--- src/rtl/msi_request_dispatcher_if.sv ---
// Request/stimulus bundle between the test-sequence generator, the dispatcher and the two L1 caches.
// master = dispatcher side, slave = generator/cache side.
interface msi_request_dispatcher_if #(
   parameter int CNT_W = 8
);
   logic [3:0]       address_in;
   logic [1:0]       wr_rd_in;
   logic [1:0]       processor_in;
   logic [3:0]       data_in;
   logic             req0_valid;
   logic             req0_ready;
   logic             req0_done;
   logic             req1_valid;
   logic             req1_ready;
   logic             req1_done;
   logic [3:0]       req_addr;
   logic             req_write;
   logic [3:0]       req_data;
   logic             busy;
   logic             overflow;
   logic [CNT_W-1:0] drop_count;

   modport master (
      input  address_in, wr_rd_in, processor_in, data_in,
      input  req0_ready, req0_done, req1_ready, req1_done,
      output req0_valid, req1_valid, req_addr, req_write, req_data,
      output busy, overflow, drop_count
   );

   modport slave (
      output address_in, wr_rd_in, processor_in, data_in,
      output req0_ready, req0_done, req1_ready, req1_done,
      input  req0_valid, req1_valid, req_addr, req_write, req_data,
      input  busy, overflow, drop_count
   );
endinterface

--- src/rtl/msi_request_dispatcher.sv ---
// Buffers valid stimulus vectors in program order and issues them one at a time
// to the P0,0 / P0,1 L1 controllers with a valid/ready/done handshake.
module msi_request_dispatcher #(
   parameter int DEPTH = 8,
   parameter int CNT_W = 8
) (
   input logic                        i_clk,
   input logic                        i_rst_n,
   msi_request_dispatcher_if.master   bus
);
   localparam int PTR_W = $clog2(DEPTH);
   localparam logic [PTR_W:0] C_FULL = (PTR_W+1)'(DEPTH);

   typedef enum logic [1:0] {S_IDLE, S_ISSUE, S_WAIT} state_t;

   // Entry layout: [9] processor, [8] write, [7:4] address, [3:0] data
   logic [9:0]       r_mem [DEPTH];
   logic [PTR_W-1:0] r_wr_ptr;
   logic [PTR_W-1:0] r_rd_ptr;
   logic [PTR_W:0]   r_count;
   state_t           r_state;
   logic             r_target;
   logic             r_req0_valid;
   logic             r_req1_valid;
   logic [3:0]       r_req_addr;
   logic             r_req_write;
   logic [3:0]       r_req_data;
   logic             r_overflow;
   logic [CNT_W-1:0] r_drop_count;

   logic       w_in_valid;
   logic       w_pop;
   logic       w_push;
   logic       w_drop;
   logic       w_tgt_ready;
   logic       w_tgt_done;
   logic [9:0] w_head;

   assign w_in_valid  = (bus.address_in != 4'd0) && !bus.wr_rd_in[1] && !bus.processor_in[1];
   assign w_pop       = (r_state == S_IDLE) && (r_count != '0);
   // A full FIFO still accepts when the head leaves on the same edge.
   assign w_push      = w_in_valid && ((r_count != C_FULL) || w_pop);
   assign w_drop      = w_in_valid && !w_push;
   assign w_head      = r_mem[r_rd_ptr];
   assign w_tgt_ready = r_target ? bus.req1_ready : bus.req0_ready;
   assign w_tgt_done  = r_target ? bus.req1_done  : bus.req0_done;

   always_ff @(posedge i_clk) begin
      if (w_push) begin
         r_mem[r_wr_ptr] <= {bus.processor_in[0], bus.wr_rd_in[0], bus.address_in, bus.data_in};
      end
   end

   always_ff @(posedge i_clk or negedge i_rst_n) begin
      if (!i_rst_n) begin
         r_wr_ptr     <= '0;
         r_rd_ptr     <= '0;
         r_count      <= '0;
         r_overflow   <= 1'b0;
         r_drop_count <= '0;
      end else begin
         if (w_push) r_wr_ptr <= r_wr_ptr + 1'b1;
         if (w_pop)  r_rd_ptr <= r_rd_ptr + 1'b1;
         case ({w_push, w_pop})
            2'b10:   r_count <= r_count + 1'b1;
            2'b01:   r_count <= r_count - 1'b1;
            default: r_count <= r_count;
         endcase
         if (w_drop) begin
            r_overflow <= 1'b1;
            if (r_drop_count != '1) r_drop_count <= r_drop_count + 1'b1;
         end
      end
   end

   always_ff @(posedge i_clk or negedge i_rst_n) begin
      if (!i_rst_n) begin
         r_state      <= S_IDLE;
         r_target     <= 1'b0;
         r_req0_valid <= 1'b0;
         r_req1_valid <= 1'b0;
         r_req_addr   <= 4'd0;
         r_req_write  <= 1'b0;
         r_req_data   <= 4'd0;
      end else begin
         case (r_state)
            S_IDLE: begin
               if (w_pop) begin
                  r_req_addr   <= w_head[7:4];
                  r_req_write  <= w_head[8];
                  r_req_data   <= w_head[3:0];
                  r_target     <= w_head[9];
                  r_req0_valid <= !w_head[9];
                  r_req1_valid <= w_head[9];
                  r_state      <= S_ISSUE;
               end
            end
            S_ISSUE: begin
               if (w_tgt_ready) begin
                  r_req0_valid <= 1'b0;
                  r_req1_valid <= 1'b0;
                  r_state      <= S_WAIT;
               end
            end
            S_WAIT: begin
               // Only the target's Done ends the transaction; the other cache is ignored.
               if (w_tgt_done) r_state <= S_IDLE;
            end
            default: begin
               r_req0_valid <= 1'b0;
               r_req1_valid <= 1'b0;
               r_state      <= S_IDLE;
            end
         endcase
      end
   end

   assign bus.req0_valid = r_req0_valid;
   assign bus.req1_valid = r_req1_valid;
   assign bus.req_addr   = r_req_addr;
   assign bus.req_write  = r_req_write;
   assign bus.req_data   = r_req_data;
   assign bus.busy       = (r_state != S_IDLE) || (r_count != '0);
   assign bus.overflow   = r_overflow;
   assign bus.drop_count = r_drop_count;
endmodule

--- src/flat_wrapper.sv ---
// flat-port wrapper written by rule: the top's interface ports become plain ports
module msi_request_dispatcher_flat 
#(
   parameter int DEPTH = 8,
   parameter int CNT_W = 8
)
  (i_clk, i_rst_n, bus_address_in, bus_wr_rd_in, bus_processor_in, bus_data_in, bus_req0_ready, bus_req0_done, bus_req1_ready, bus_req1_done, bus_req0_valid, bus_req1_valid, bus_req_addr, bus_req_write, bus_req_data, bus_busy, bus_overflow, bus_drop_count);
  msi_request_dispatcher_if #(.CNT_W(CNT_W)) bus_i ();
  input logic i_clk;
  input logic i_rst_n;
  input wire logic [$bits(bus_i.address_in)-1:0] bus_address_in;
  input wire logic [$bits(bus_i.wr_rd_in)-1:0] bus_wr_rd_in;
  input wire logic [$bits(bus_i.processor_in)-1:0] bus_processor_in;
  input wire logic [$bits(bus_i.data_in)-1:0] bus_data_in;
  input wire logic [$bits(bus_i.req0_ready)-1:0] bus_req0_ready;
  input wire logic [$bits(bus_i.req0_done)-1:0] bus_req0_done;
  input wire logic [$bits(bus_i.req1_ready)-1:0] bus_req1_ready;
  input wire logic [$bits(bus_i.req1_done)-1:0] bus_req1_done;
  output wire logic [$bits(bus_i.req0_valid)-1:0] bus_req0_valid;
  output wire logic [$bits(bus_i.req1_valid)-1:0] bus_req1_valid;
  output wire logic [$bits(bus_i.req_addr)-1:0] bus_req_addr;
  output wire logic [$bits(bus_i.req_write)-1:0] bus_req_write;
  output wire logic [$bits(bus_i.req_data)-1:0] bus_req_data;
  output wire logic [$bits(bus_i.busy)-1:0] bus_busy;
  output wire logic [$bits(bus_i.overflow)-1:0] bus_overflow;
  output wire logic [$bits(bus_i.drop_count)-1:0] bus_drop_count;
  assign bus_i.address_in = bus_address_in;
  assign bus_i.wr_rd_in = bus_wr_rd_in;
  assign bus_i.processor_in = bus_processor_in;
  assign bus_i.data_in = bus_data_in;
  assign bus_i.req0_ready = bus_req0_ready;
  assign bus_i.req0_done = bus_req0_done;
  assign bus_i.req1_ready = bus_req1_ready;
  assign bus_i.req1_done = bus_req1_done;
  assign bus_req0_valid = bus_i.req0_valid;
  assign bus_req1_valid = bus_i.req1_valid;
  assign bus_req_addr = bus_i.req_addr;
  assign bus_req_write = bus_i.req_write;
  assign bus_req_data = bus_i.req_data;
  assign bus_busy = bus_i.busy;
  assign bus_overflow = bus_i.overflow;
  assign bus_drop_count = bus_i.drop_count;
  msi_request_dispatcher #(.DEPTH(DEPTH), .CNT_W(CNT_W)) u_core (.i_clk(i_clk), .i_rst_n(i_rst_n), .bus(bus_i));
endmodule
--- config.mk ---
export PLATFORM = ihp-sg13g2
export DESIGN_NAME = msi_request_dispatcher_flat
export DESIGN_NICKNAME = d
export VERILOG_FILES = /design/src/rtl/msi_request_dispatcher_if.sv /design/src/rtl/msi_request_dispatcher.sv /design/src/flat_wrapper.sv
export SDC_FILE = /design/constraint.sdc
export NUM_CORES = 1
export LEC_CHECK = 0
export BUFFER_PORTS_ARGS = -buffer_cell sg13g2_buf_4
export CAP_MARGIN = 10
export CORE_ASPECT_RATIO = 0.7
export CORE_MARGIN = 30
export CORE_UTILIZATION = 40
export DETAILED_ROUTE_END_ITERATION = 12
export SLEW_MARGIN = 10
export SYNTH_ARGS = -nofsm -noshare
export SYNTH_HDL_FRONTEND = slang
export SYNTH_SLANG_ARGS = --single-unit
--- constraint.sdc ---
create_clock -name i_clk -period 1.8 [get_ports i_clk]
set_clock_uncertainty 0.1 [all_clocks]
set_input_delay 0.27 -clock i_clk [delete_from_list [all_inputs] [get_ports i_clk]]
set_output_delay 0.27 -clock i_clk [all_outputs]
set_load 0.1 [all_outputs]
==> results.sh, run 1 <==
export IMPL_vias=3424
export IMPL_placedInstanceArea_mm2=0.0108
export IMPL_ir_worst_vdd_mv=8.40
export IMPL_fin_crit_ps=1560
export IMPL_yosysSeqAreaShare=0.557
export IMPL_final_cells=585
export IMPL_power_uw=12100
export IMPL_final_area_mm2=0.0124
export IMPL_drv_cap=0
export IMPL_num_tap_cells=0
export IMPL_clockBufferDepth=3
export IMPL_firstDrtPassIters=4
export IMPL_cts_tree="done"
export IMPL_fin_tns_setup_ps=0
export IMPL_hp_class="in -> reg"
export IMPL_fmax_mhz=641
export IMPL_rsz0062_at_grt="no"
export IMPL_drtIter0Drc=120
export IMPL_cp_arrival_ps=1190
export IMPL_clk_pin_slew_ps=20
export IMPL_grt_pass1_wl_um=26900
export IMPL_synth_top_area_frac=0.557
export IMPL_fill_cells=1278
export IMPL_crit_type="reg -> out"
export IMPL_p_leak_uw=0.840
export IMPL_crit_fanout=7
export IMPL_slew_headroom=0.807
export IMPL_die_y_um=192
export IMPL_synth_area_leaders="dfrbpq_1 (56%), mux2_1 (15%), mux4_1 (7.7%)"
export IMPL_status="finished, violations left"
export IMPL_avgSynthCellArea_um2=24.9
export IMPL_portBuffers=38
export IMPL_start_util=0.411
export IMPL_drive_above_1_share=0.190
export IMPL_drv_fanout=1
export IMPL_synthCells=400
export IMPL_place_gp_congestion=0.506
export IMPL_synth_top_area_cell="dfrbpq_1"
export IMPL_final_setup_viol_count=0
export IMPL_clk_latency_ps=360
export IMPL_core_mm2=0.0242
export IMPL_num_rows=34
export IMPL_hold_violations=0
export IMPL_place_hpwl_um=12700
export IMPL_postRouteAntennaNets=0
export IMPL_ios=39
export IMPL_cts_inserted_buffers=49
export IMPL_min_path_cells=2
export IMPL_vias_per_cell=5.85
export IMPL_n_antenna_cell=0
export IMPL_route_detailed_drc=0
export IMPL_root_buffer="buf_8"
export IMPL_htree_num_levels=5
export IMPL_clock_sinks=113
export IMPL_worst_r2r_setup_slack_ps=240
export IMPL_grtUsageTotal=0.0500
export IMPL_cts_resized=0
export IMPL_reg2regPathDepth=6
export IMPL_cellPowerDensity_mw_per_mm2=977
export IMPL_dieWidth_um=248
export IMPL_synth_seq_cells=113
export IMPL_fin_util=0.511
export IMPL_violations="max-fanout violations"
export IMPL_maxSlewViolCount=0
export IMPL_drt_wirelength_per_cell_um=29.7
export IMPL_synth_distinct_cells=34
export IMPL_area_delta_synth_final_pct=24.2
export IMPL_grt_max_degree=17
export IMPL_cp_required_ps=1430
export IMPL_worst_setup_path_end_kind="output pin"
export IMPL_first_global_vias=3772
export IMPL_netlist_area_mm2=0.00994
export IMPL_min_delay_start="bus_address_in[1]"
export IMPL_synth_ff_type="dfrbpq_1"
export IMPL_fin_nets=590
export IMPL_gr_total_overflow=0
export IMPL_dieArea_mm2=0.0477
export IMPL_wirelength_um=17400
export IMPL_min_to="u_core.r_mem[7][5]$_DFFE_PP_"
export IMPL_regToRegStartpoint="u_core.r_count[1]$_DFFE_PN0P_"
export IMPL_max_slew_worst_pin_slew_ps=485
export IMPL_cp_start_kind="flip-flop"
export IMPL_antenna_found_initial=0
export IMPL_rr_endpoint="u_core.r_mem[6][3]$_DFFE_PP_"
export IMPL_min_period_over_period=0.866
export IMPL_dpl_cell_count=521
export IMPL_synth_warnings=1
export IMPL_hold_buffers=0
export IMPL_cts_setup_buffers=0
layout by cell type (no fill, tap or decap), types with 3 or more instances in the layout:
cell      synthesis  layout
or2_1             6       6
nor2_2            3       3
a21oi_1          22      22
and4_2            3       3
buf_8            13      35
a21o_1            4       4
nand3_1           8       8
buf_4            10      38
inv_1             8      23
mux4_1           20      20
mux2_2            3       3
mux2_1           84      84
o21ai_1           4       4
and2_1            3       3
nor2_1           14      14
nor2b_1          12      12
buf_1             7      35
nor4_1            7       7
nand2_1           8       8
xnor2_1           8       8
tiehi             1      80
nor4_2            4       4
nand2b_1          3       3
dfrbpq_1        113     113
nand4_1           6       6
nor3_1            8       8
buf_16            2      16
buf_2             7       6
logic make-up after synthesis:
kind of cell    after synthesis  share of synthesized area
other cells                   1                   0.000730
simple gates                 90                     0.0903
flops                       113                      0.557
buf+inv                      47                     0.0705
xor+xnor                     10                     0.0146
mux                         107                      0.236
compound gates               32                     0.0310
synth_stat cells, types with 4 or more instances:
cell type  number
or2_1           6
nand4_1         6
buf_8          13
nand2_1         8
a21o_1          4
mux2_1         84
buf_2           7
nor4_2          4
mux4_1         20
dfrbpq_1      113
inv_1           8
buf_4          10
nor4_1          7
nor3_1          8
buf_1           7
o21ai_1         4
nor2_1         14
a21oi_1        22
nor2b_1        12
xnor2_1         8
nand3_1         8
per-stage QoR:
stage / worst slack, ps / hold slack, ps
after CTS: 201 / 5.04
after detailed placement: 143 / 186
after global placement: 184 / 187
after global routing: 146 / 8.63
final: 241 / 18.1
after floorplan: 405 / 188
cell type report:
cell class | count | area (um^2) | share of cell area
Multi-Input combinational cell | 239 | 3700 | 0.299
Sequential cell | 113 | 5540 | 0.448
Tie cell | 80 | 581 | 0.0470
Inverter | 8 | 43.5 | 0.00353
Clock buffer | 49 | 1500 | 0.122
Clock inverter | 15 | 81.6 | 0.00661
Timing Repair Buffer | 81 | 907 | 0.0735
sequential cells by signal (all words and copies together) (netlist names), 2 cells and up:
name	count
u_core.r_mem	80
u_core.bus.drop_count	8
u_core.bus.req_addr	4
u_core.bus.req_data	4
u_core.r_count	4
u_core.r_rd_ptr	3
u_core.r_wr_ptr	3
u_core.r_state	2
report_power, final:
group          total, uW  internal [uW]  switching, uW
Sequential          5470           4990            483
Combinational       2910           1540           1370
Clock               3680           2650           1020
Total              12100           9190           2880
critical path: stages (launching register included):
cell and delay [ps]:
dfrbpq_1 230, nor4_2 180, buf_1 170, nand2_1 90
buf_4 150
how the worst max path moves through the flow:
stage                                                    start                              endpoint  slack [ps]  depth (start not counted)
after floorplan           u_core.bus.drop_count[1]$_DFFE_PN0P_  u_core.bus.drop_count[5]$_DFFE_PN0P_         410                          4
after global placement                         bus_wr_rd_in[1]          u_core.r_mem[2][7]$_DFFE_PP_         180                          7
after detailed placement                       bus_wr_rd_in[1]          u_core.r_mem[6][1]$_DFFE_PP_         140                          7
after CTS                        u_core.r_count[1]$_DFFE_PN0P_                              bus_busy         200                          4
after global routing             u_core.r_count[0]$_DFFE_PN0P_                              bus_busy         150                          4
final                            u_core.r_count[1]$_DFFE_PN0P_                              bus_busy         240                          4
layer usage:
layer   wire, um  vias to the layer above  global-route usage
Metal1         -                     1822                   -
Metal2      8740                     1549               0.115
Metal3      8350                       51              0.0870
Metal4       299                        2            0.000459
Metal5        13                        -                   0
Note: power is estimated with default switching activity, not from simulation.
==> inputs of run 2 (changes only) <==
--- a/config.mk
+++ b/config.mk
@@ -8,9 +8,9 @@
 export BUFFER_PORTS_ARGS = -buffer_cell sg13g2_buf_4
 export CAP_MARGIN = 10
 export CORE_ASPECT_RATIO = 0.7
-export CORE_MARGIN = 30
 export CORE_UTILIZATION = 40
 export DETAILED_ROUTE_END_ITERATION = 12
+export SETUP_SLACK_MARGIN = 0.5
 export SLEW_MARGIN = 10
 export SYNTH_ARGS = -nofsm -noshare
 export SYNTH_HDL_FRONTEND = slang
==> results.sh, run 2 (synthesis gave the netlist of run 1 again) <==
export IMPL_min_to="u_core.r_mem[6][3]$_DFFE_PP_"
export IMPL_vias_per_cell=5.92
export IMPL_min_period_over_period=0.751
export IMPL_ios=39
export IMPL_p_comb_frac=0.254
export IMPL_num_rows=34
export IMPL_final_setup_viol_count=0
export IMPL_cp_start_kind="flip-flop"
export IMPL_slew_headroom=0.893
export IMPL_finalWorstSetupSlack_ps=449
export IMPL_final_cell_mix="dfrbpq_1 (102), mux2_1 (84), tiehi (80)"
export IMPL_firstDrtPassIters=5
export IMPL_worst_setup_path_end_kind="flip-flop"
export IMPL_cpMostUsedCell="buf_1"
export IMPL_p_leak_uw=0.812
export IMPL_dp_slack_ps=70.9
export IMPL_gr_total_overflow=0
export IMPL_clockBufferDepth=3
export IMPL_fin_crit_ps=1350
export IMPL_drv_cap=0
export IMPL_crit_slowest_cell="dfrbpq_2"
export IMPL_cp_required_ps=1940
export IMPL_cts_inserted_buffers=49
export IMPL_dieWidth_um=223
export IMPL_rr_endpoint="u_core.r_mem[3][3]$_DFFE_PP_"
export IMPL_regToRegStartpoint="u_core.r_state[1]$_DFFE_PN0P_"
export IMPL_place_hpwl_um=11800
export IMPL_rsz0062_at_grt="yes"
export IMPL_pwr_share_clk=0.300
export IMPL_fin_tns_setup_ps=0
export IMPL_grtUsageTotal=0.0638
export IMPL_crit_chain="nor2_2, or3_2, buf_1, buf_2, nand4_1, buf_1, mux2_1"
export IMPL_max_slew_worst_pin_slew_ps=268
export IMPL_largest_reg_flops=80
export IMPL_die_y_um=167
export IMPL_root_buffer="buf_8"
export IMPL_cpPeakStageDelay_ps=190
export IMPL_drtIter0Drc=145
export IMPL_violations="max-fanout violations"
export IMPL_drv_fanout=1
export IMPL_num_tap_cells=0
export IMPL_ir_worst_vdd_mv=8.71
export IMPL_n_antenna_cell=0
export IMPL_maxSlewViolCount=0
export IMPL_place_gp_congestion=0.454
export IMPL_route_detailed_drc=0
export IMPL_p_sw_uw=2950
export IMPL_power_uw=12300
export IMPL_crit_type="reg -> reg"
export IMPL_clock_sinks=113
export IMPL_antenna_found_initial=0
export IMPL_grt_pass1_wl_um=27300
export IMPL_wirelength_um=17600
export IMPL_vias=3635
export IMPL_core_mm2=0.0242
export IMPL_clk_pin_slew_ps=20
export IMPL_final_common_cell="dfrbpq_1"
export IMPL_swShare=0.240
export IMPL_min_path_cells=2
export IMPL_worst_r2r_setup_slack_ps=450
export IMPL_fmax_mhz=740
export IMPL_start_util=0.411
export IMPL_htree_num_levels=5
export IMPL_cts_tree="done"
export IMPL_drive_above_1_share=0.249
export IMPL_drt_wirelength_per_cell_um=28.7
export IMPL_area_delta_synth_final_pct=30.6
export IMPL_status="finished, violations left"
export IMPL_grt_max_degree=17
export IMPL_postRouteAntennaNets=0
export IMPL_internal_power_uw=9370
export IMPL_cp_arrival_ps=1490
export IMPL_dieArea_mm2=0.0373
export IMPL_seqPwrFrac=0.446
export IMPL_hp_class="in -> reg"
export IMPL_first_global_vias=3957
export IMPL_reg2regPathDepth=7
export IMPL_fin_nets=619
export IMPL_hold_violations=0
export IMPL_portBuffers=38
export IMPL_hold_worst_slack_ps=27.0
export IMPL_cellPowerDensity_mw_per_mm2=949
export IMPL_top_register="u_core.r_mem"
export IMPL_min_delay_start="bus_data_in[3]"
export IMPL_crit_fanout=4
export IMPL_clk_latency_ps=370
==> run 2: area by class of cell <==
type / count / area [um^2]
Fill cell: 1256 / 11200
Sequential cell: 113 / 5560
Multi-Input combinational cell: 239 / 3750
Clock buffer: 49 / 1500
Timing Repair Buffer: 110 / 1460
Tie cell: 80 / 581
Clock inverter: 15 / 81.6
Inverter: 8 / 43.5
==> run 2: timing repair <==
item	CTS	global route
endpoints found under the setup margin	82	83
pin swaps	7	9
hold buffers	1	0
resized for setup	17	29
endpoints found under the hold margin	3	0
setup buffers	20	13
==> run 2: routing by layer <==
metal   share of wire  GRT usage  up-vias  routed length (um)
Metal4          0.021    0.00142        0                 371
Metal2           0.51      0.151     1687                9070
Metal5              0          0        -                   0
Metal3           0.46      0.107       60                8170
Metal1              -          -     1888                   -
==> run 2: worst max path at each step <==
| stage | start | endpoint | cells after the start | slack (ps) |
|---|---|---|---|---|
| after detailed placement | bus_wr_rd_in[1] | u_core.r_mem[0][2]$_DFFE_PP_ | 6 | 70 |
| final | u_core.r_state[1]$_DFFE_PN0P_ | u_core.r_mem[3][3]$_DFFE_PP_ | 7 | 450 |
| after floorplan | u_core.bus.drop_count[6]$_DFFE_PN0P_ | u_core.bus.drop_count[2]$_DFFE_PN0P_ | 4 | 510 |
| after global placement | bus_wr_rd_in[1] | u_core.r_mem[5][9]$_DFFE_PP_ | 6 | 140 |
| after CTS | u_core.r_count[0]$_DFFE_PN0P_ | u_core.bus.drop_count[4]$_DFFE_PN0P_ | 7 | 450 |
| after global routing | u_core.r_state[1]$_DFFE_PN0P_ | u_core.r_mem[3][3]$_DFFE_PP_ | 7 | 390 |
==> run 2: stage by stage <==
stage | utilization | area [um^2] | cells
floorplan | - | 10500 | 479
global placement | 0.446 | 10800 | 516
detailed placement | 0.446 | 10800 | 516
CTS | 0.524 | 12700 | 601
global route | 0.537 | 13000 | 614
finish | 0.537 | 13000 | 614
==> run 2: critical path, delay by kind of cell, from the launching register on <==
kind / cells / cell delay [ps]
buffers and inverters: 3 / 310
DFF: 1 / 190
muxes: 1 / 150
and+or+nand+nor: 3 / 450
==> run 2: power groups by stage <==
| stage | Combinational (uW) | Sequential [uW] | Clock (uW) |
|---|---|---|---|
| CTS | 2990 | 5500 | 3720 |
| global route | 3370 | 5600 | 3880 |
| detailed placement | 2890 | 5520 | 0 |
| floorplan | 2050 | 5690 | 0 |
| global placement | 2850 | 5480 | 0 |
| finish | 3130 | 5500 | 3700 |
==> inputs of run 3 (changes only) <==
--- a/config.mk
+++ b/config.mk
@@ -5,6 +5,7 @@
 export SDC_FILE = /design/constraint.sdc
 export NUM_CORES = 1
 export LEC_CHECK = 0
+export ABC_AREA = 1
 export BUFFER_PORTS_ARGS = -buffer_cell sg13g2_buf_4
 export CAP_MARGIN = 10
 export CORE_ASPECT_RATIO = 0.7
==> constraint.sdc (replaced) <==
create_clock -name i_clk -period 1.15 [get_ports i_clk]
set_clock_uncertainty 0.1 [all_clocks]
set_input_delay 0.1725 -clock i_clk [delete_from_list [all_inputs] [get_ports i_clk]]
set_output_delay 0.1725 -clock i_clk [all_outputs]
set_load 0.1 [all_outputs]
==> results.sh, run 3 <==
export IMPL_drtIter0Drc=303
export IMPL_cpMostUsedCell="buf_1"
export IMPL_placedInstanceArea_mm2=0.0117
export IMPL_cp_required_ps=1280
export IMPL_path_buf_inv=5
export IMPL_wirelength_um=24400
export IMPL_die_y_um=164
export IMPL_final_common_cell="o21ai_1"
export IMPL_drv_fanout=1
export IMPL_core_mm2=0.0229
export IMPL_num_tap_cells=0
export IMPL_root_buffer="buf_8"
export IMPL_crit_slowest_cell="dfrbpq_2"
export IMPL_netlist_area_mm2=0.00946
export IMPL_yosysSeqAreaShare=0.585
export IMPL_dieWidth_um=219
export IMPL_crit_type="reg -> reg"
export IMPL_cp_start_kind="flip-flop"
export IMPL_synth_most_common_cell="nand2_1"
export IMPL_dieArea_mm2=0.0358
export IMPL_synthCells=576
export IMPL_cellPowerDensity_mw_per_mm2=1430
export IMPL_ios=39
export IMPL_synth_ff_type="dfrbpq_1"
export IMPL_crit_chain="nor2_2, nand3b_1, buf_4, nand2_2, buf_1, buf_1, o21ai_1, buf_2, buf_1, a21oi_2"
export IMPL_cts_tree="done"
export IMPL_place_hpwl_um=14800
export IMPL_final_cell_mix="o21ai_1 (100), nand2_1 (86), buf_8 (86), buf_1 (86), dfrbpq_1 (86)"
export IMPL_place_gp_congestion=0.468
export IMPL_rsz0062_at_grt="yes"
export IMPL_firstDrtPassIters=4
export IMPL_cts_inserted_buffers=49
export IMPL_crit_start="u_core.r_state[0]$_DFFE_PN0P_"
export IMPL_cp_arrival_ps=1480
export IMPL_vias_per_cell=5.57
export IMPL_largest_reg_flops=80
export IMPL_synth_distinct_cells=28
export IMPL_synth_commonest_cells="nand2_1 (120), dfrbpq_1 (113), o21ai_1 (100), nand3_1 (52), inv_1 (40)"
export IMPL_start_util=0.414
export IMPL_drt_wirelength_per_cell_um=26.8
export IMPL_final_cells=911
export IMPL_final_setup_viol_count=111
export IMPL_clock_sinks=113
export IMPL_min_delay_start="bus_req1_done"
export IMPL_finalWorstSetupSlack_ps=-200
export IMPL_cp_top_family="buffers and inverters"
export IMPL_final_area_mm2=0.0157
export IMPL_first_global_vias=5116
export IMPL_route_metal4_wl_um=1050
export IMPL_min_period_over_period=1.17
export IMPL_wl_metal3_um=10100
export IMPL_status="finished, violations left"
export IMPL_crit_fanout=4
export IMPL_wl_metal2_um=13300
export IMPL_regToRegStartpoint="u_core.r_state[0]$_DFFE_PN0P_"
export IMPL_fmax_mhz=741
export IMPL_area_delta_synth_final_pct=65.6
export IMPL_drive_above_1_share=0.314
export IMPL_synth_top_area_frac=0.585
export IMPL_synth_top_area_cell="dfrbpq_1"
export IMPL_clk_pin_slew_ps=20
export IMPL_cpPeakStageDelay_ps=190
export IMPL_top_layer="Metal5"
export IMPL_hp_class="in -> reg"
export IMPL_grt_pass1_wl_um=35300
export IMPL_postRouteAntennaNets=0
export IMPL_fin_util=0.685
export IMPL_n_antenna_cell=0
export IMPL_clk_latency_ps=360
export IMPL_fin_nets=916
export IMPL_slew_headroom=0.886
export IMPL_p_leak_uw=0.634
export IMPL_worst_setup_path_end_kind="flip-flop"
export IMPL_route_detailed_drc=0
export IMPL_antenna_found_initial=0
export IMPL_hold_buffers=2
export IMPL_avgSynthCellArea_um2=16.4
export IMPL_top_register="u_core.r_mem"
export IMPL_maxSlewViolCount=0
export IMPL_fin_crit_ps=1350
export IMPL_hold_worst_slack_ps=-16.4
export IMPL_drv_cap=0
export IMPL_htree_num_levels=5
export IMPL_vias=5070
export IMPL_synth_seq_cells=113
export IMPL_hold_violations=1
export IMPL_num_rows=33
export IMPL_synth_area_leaders="dfrbpq_1 (59%), o21ai_1 (9.6%), nand2_1 (9.2%)"
export IMPL_synth_warnings=1
export IMPL_violations="negative hold slack, max-fanout violations, negative setup slack"
export IMPL_gr_total_overflow=0
export IMPL_portBuffers=38
export IMPL_max_slew_worst_pin_slew_ps=286
export IMPL_grtUsageTotal=0.0874
export IMPL_dpl_cell_count=772
export IMPL_ir_worst_vdd_mv=51.6
export IMPL_clockBufferDepth=3
export IMPL_grt_max_degree=17
-- run 3: cell types whose count changed in the layout (fill, tap and decap cells not counted), sizes merged, moves of 7 or more --
cell,change
nor2b,-7
nor4,-11
mux2,-87
or2,-8
nand2b,+36
buf,+113
nand2,+114
inv,+34
nand3,+44
nor3,-7
o21ai,+96
mux4,-20
-- run 3: what timing repair did --
action	in CTS	in global routing
resized for setup	126	71
setup buffers	47	26
pin swaps	23	31
endpoints found under the setup margin	134	134
endpoints found under the hold margin	4	1
-- run 3: path summary, 6_finish.rpt --
| path | end | slack, ps | depth (start not counted) |
|---|---|---|---|
| worst max-delay path | u_core.r_count[1]$_DFFE_PN0P_ | -200 | 10 |
| worst min-delay path | u_core.r_state[1]$_DFFE_PN0P_ | -20 | 4 |
| worst max register to register | u_core.r_count[1]$_DFFE_PN0P_ | -200 | 10 |
| worst min register to register | u_core.r_mem[5][4]$_DFFE_PP_ | 190 | 2 |
| max in group asynchronous | u_core.bus.overflow$_DFFE_PN0P_ | 550 | 2 |
| min in group asynchronous | u_core.r_wr_ptr[0]$_DFFE_PN0P_ | 20 | 2 |
-- run 3: worst min-delay path, delay by kind of cell --
family | cells | cell delay [ps]
buf+inv | 1 | 60
compound gates | 1 | 60
simple gates | 2 | 110
-- run 3: metrics by stage --
step	hold WS, ps	total power [uW]	setup WS, ps	setup TNS (ps)
3_5_place_dp	179	13800	-281	-15920
4_1_cts	-31.0	21200	-197	-8720
6_report	-16.4	22300	-200	-15020
2_1_floorplan	165	12100	-380	-2010
5_1_grt	10.1	23300	-300	-23400
3_3_place_gp	175	13600	-199	-13720
-- run 3: metal layers --
metal	global-route usage	vias to the layer above
Metal2	0.219	2351
Metal1	-	2569
Metal3	0.138	148
Metal4	0.00290	2
Metal5	0	-
-- run 3: cells by family after synthesis --
| family | count (synthesis) | synth area share |
|---|---|---|
| compound gates | 133 | 0.131 |
| xor+xnor | 13 | 0.0200 |
| buf+inv | 74 | 0.0528 |
| flops | 113 | 0.585 |
| other cells | 1 | 0.000767 |
| simple gates | 242 | 0.210 |
-- run 3: area by class of cell --
class                   instances  area [um^2]
tie cells                      80          581
multi-input cells             388         3650
repair buffers                224         4000
clock buffers                  49         1500
inverters                      42          270
flip-flops and latches        113         5580
clock inverters                15         81.6
fillers                       967         7210
-- run 3: power by group --
part | switching (uW) | internal (uW)
clock | 1680 | 4150
sequential | 819 | 7820
combinational | 3870 | 4000
total | 6370 | 16000
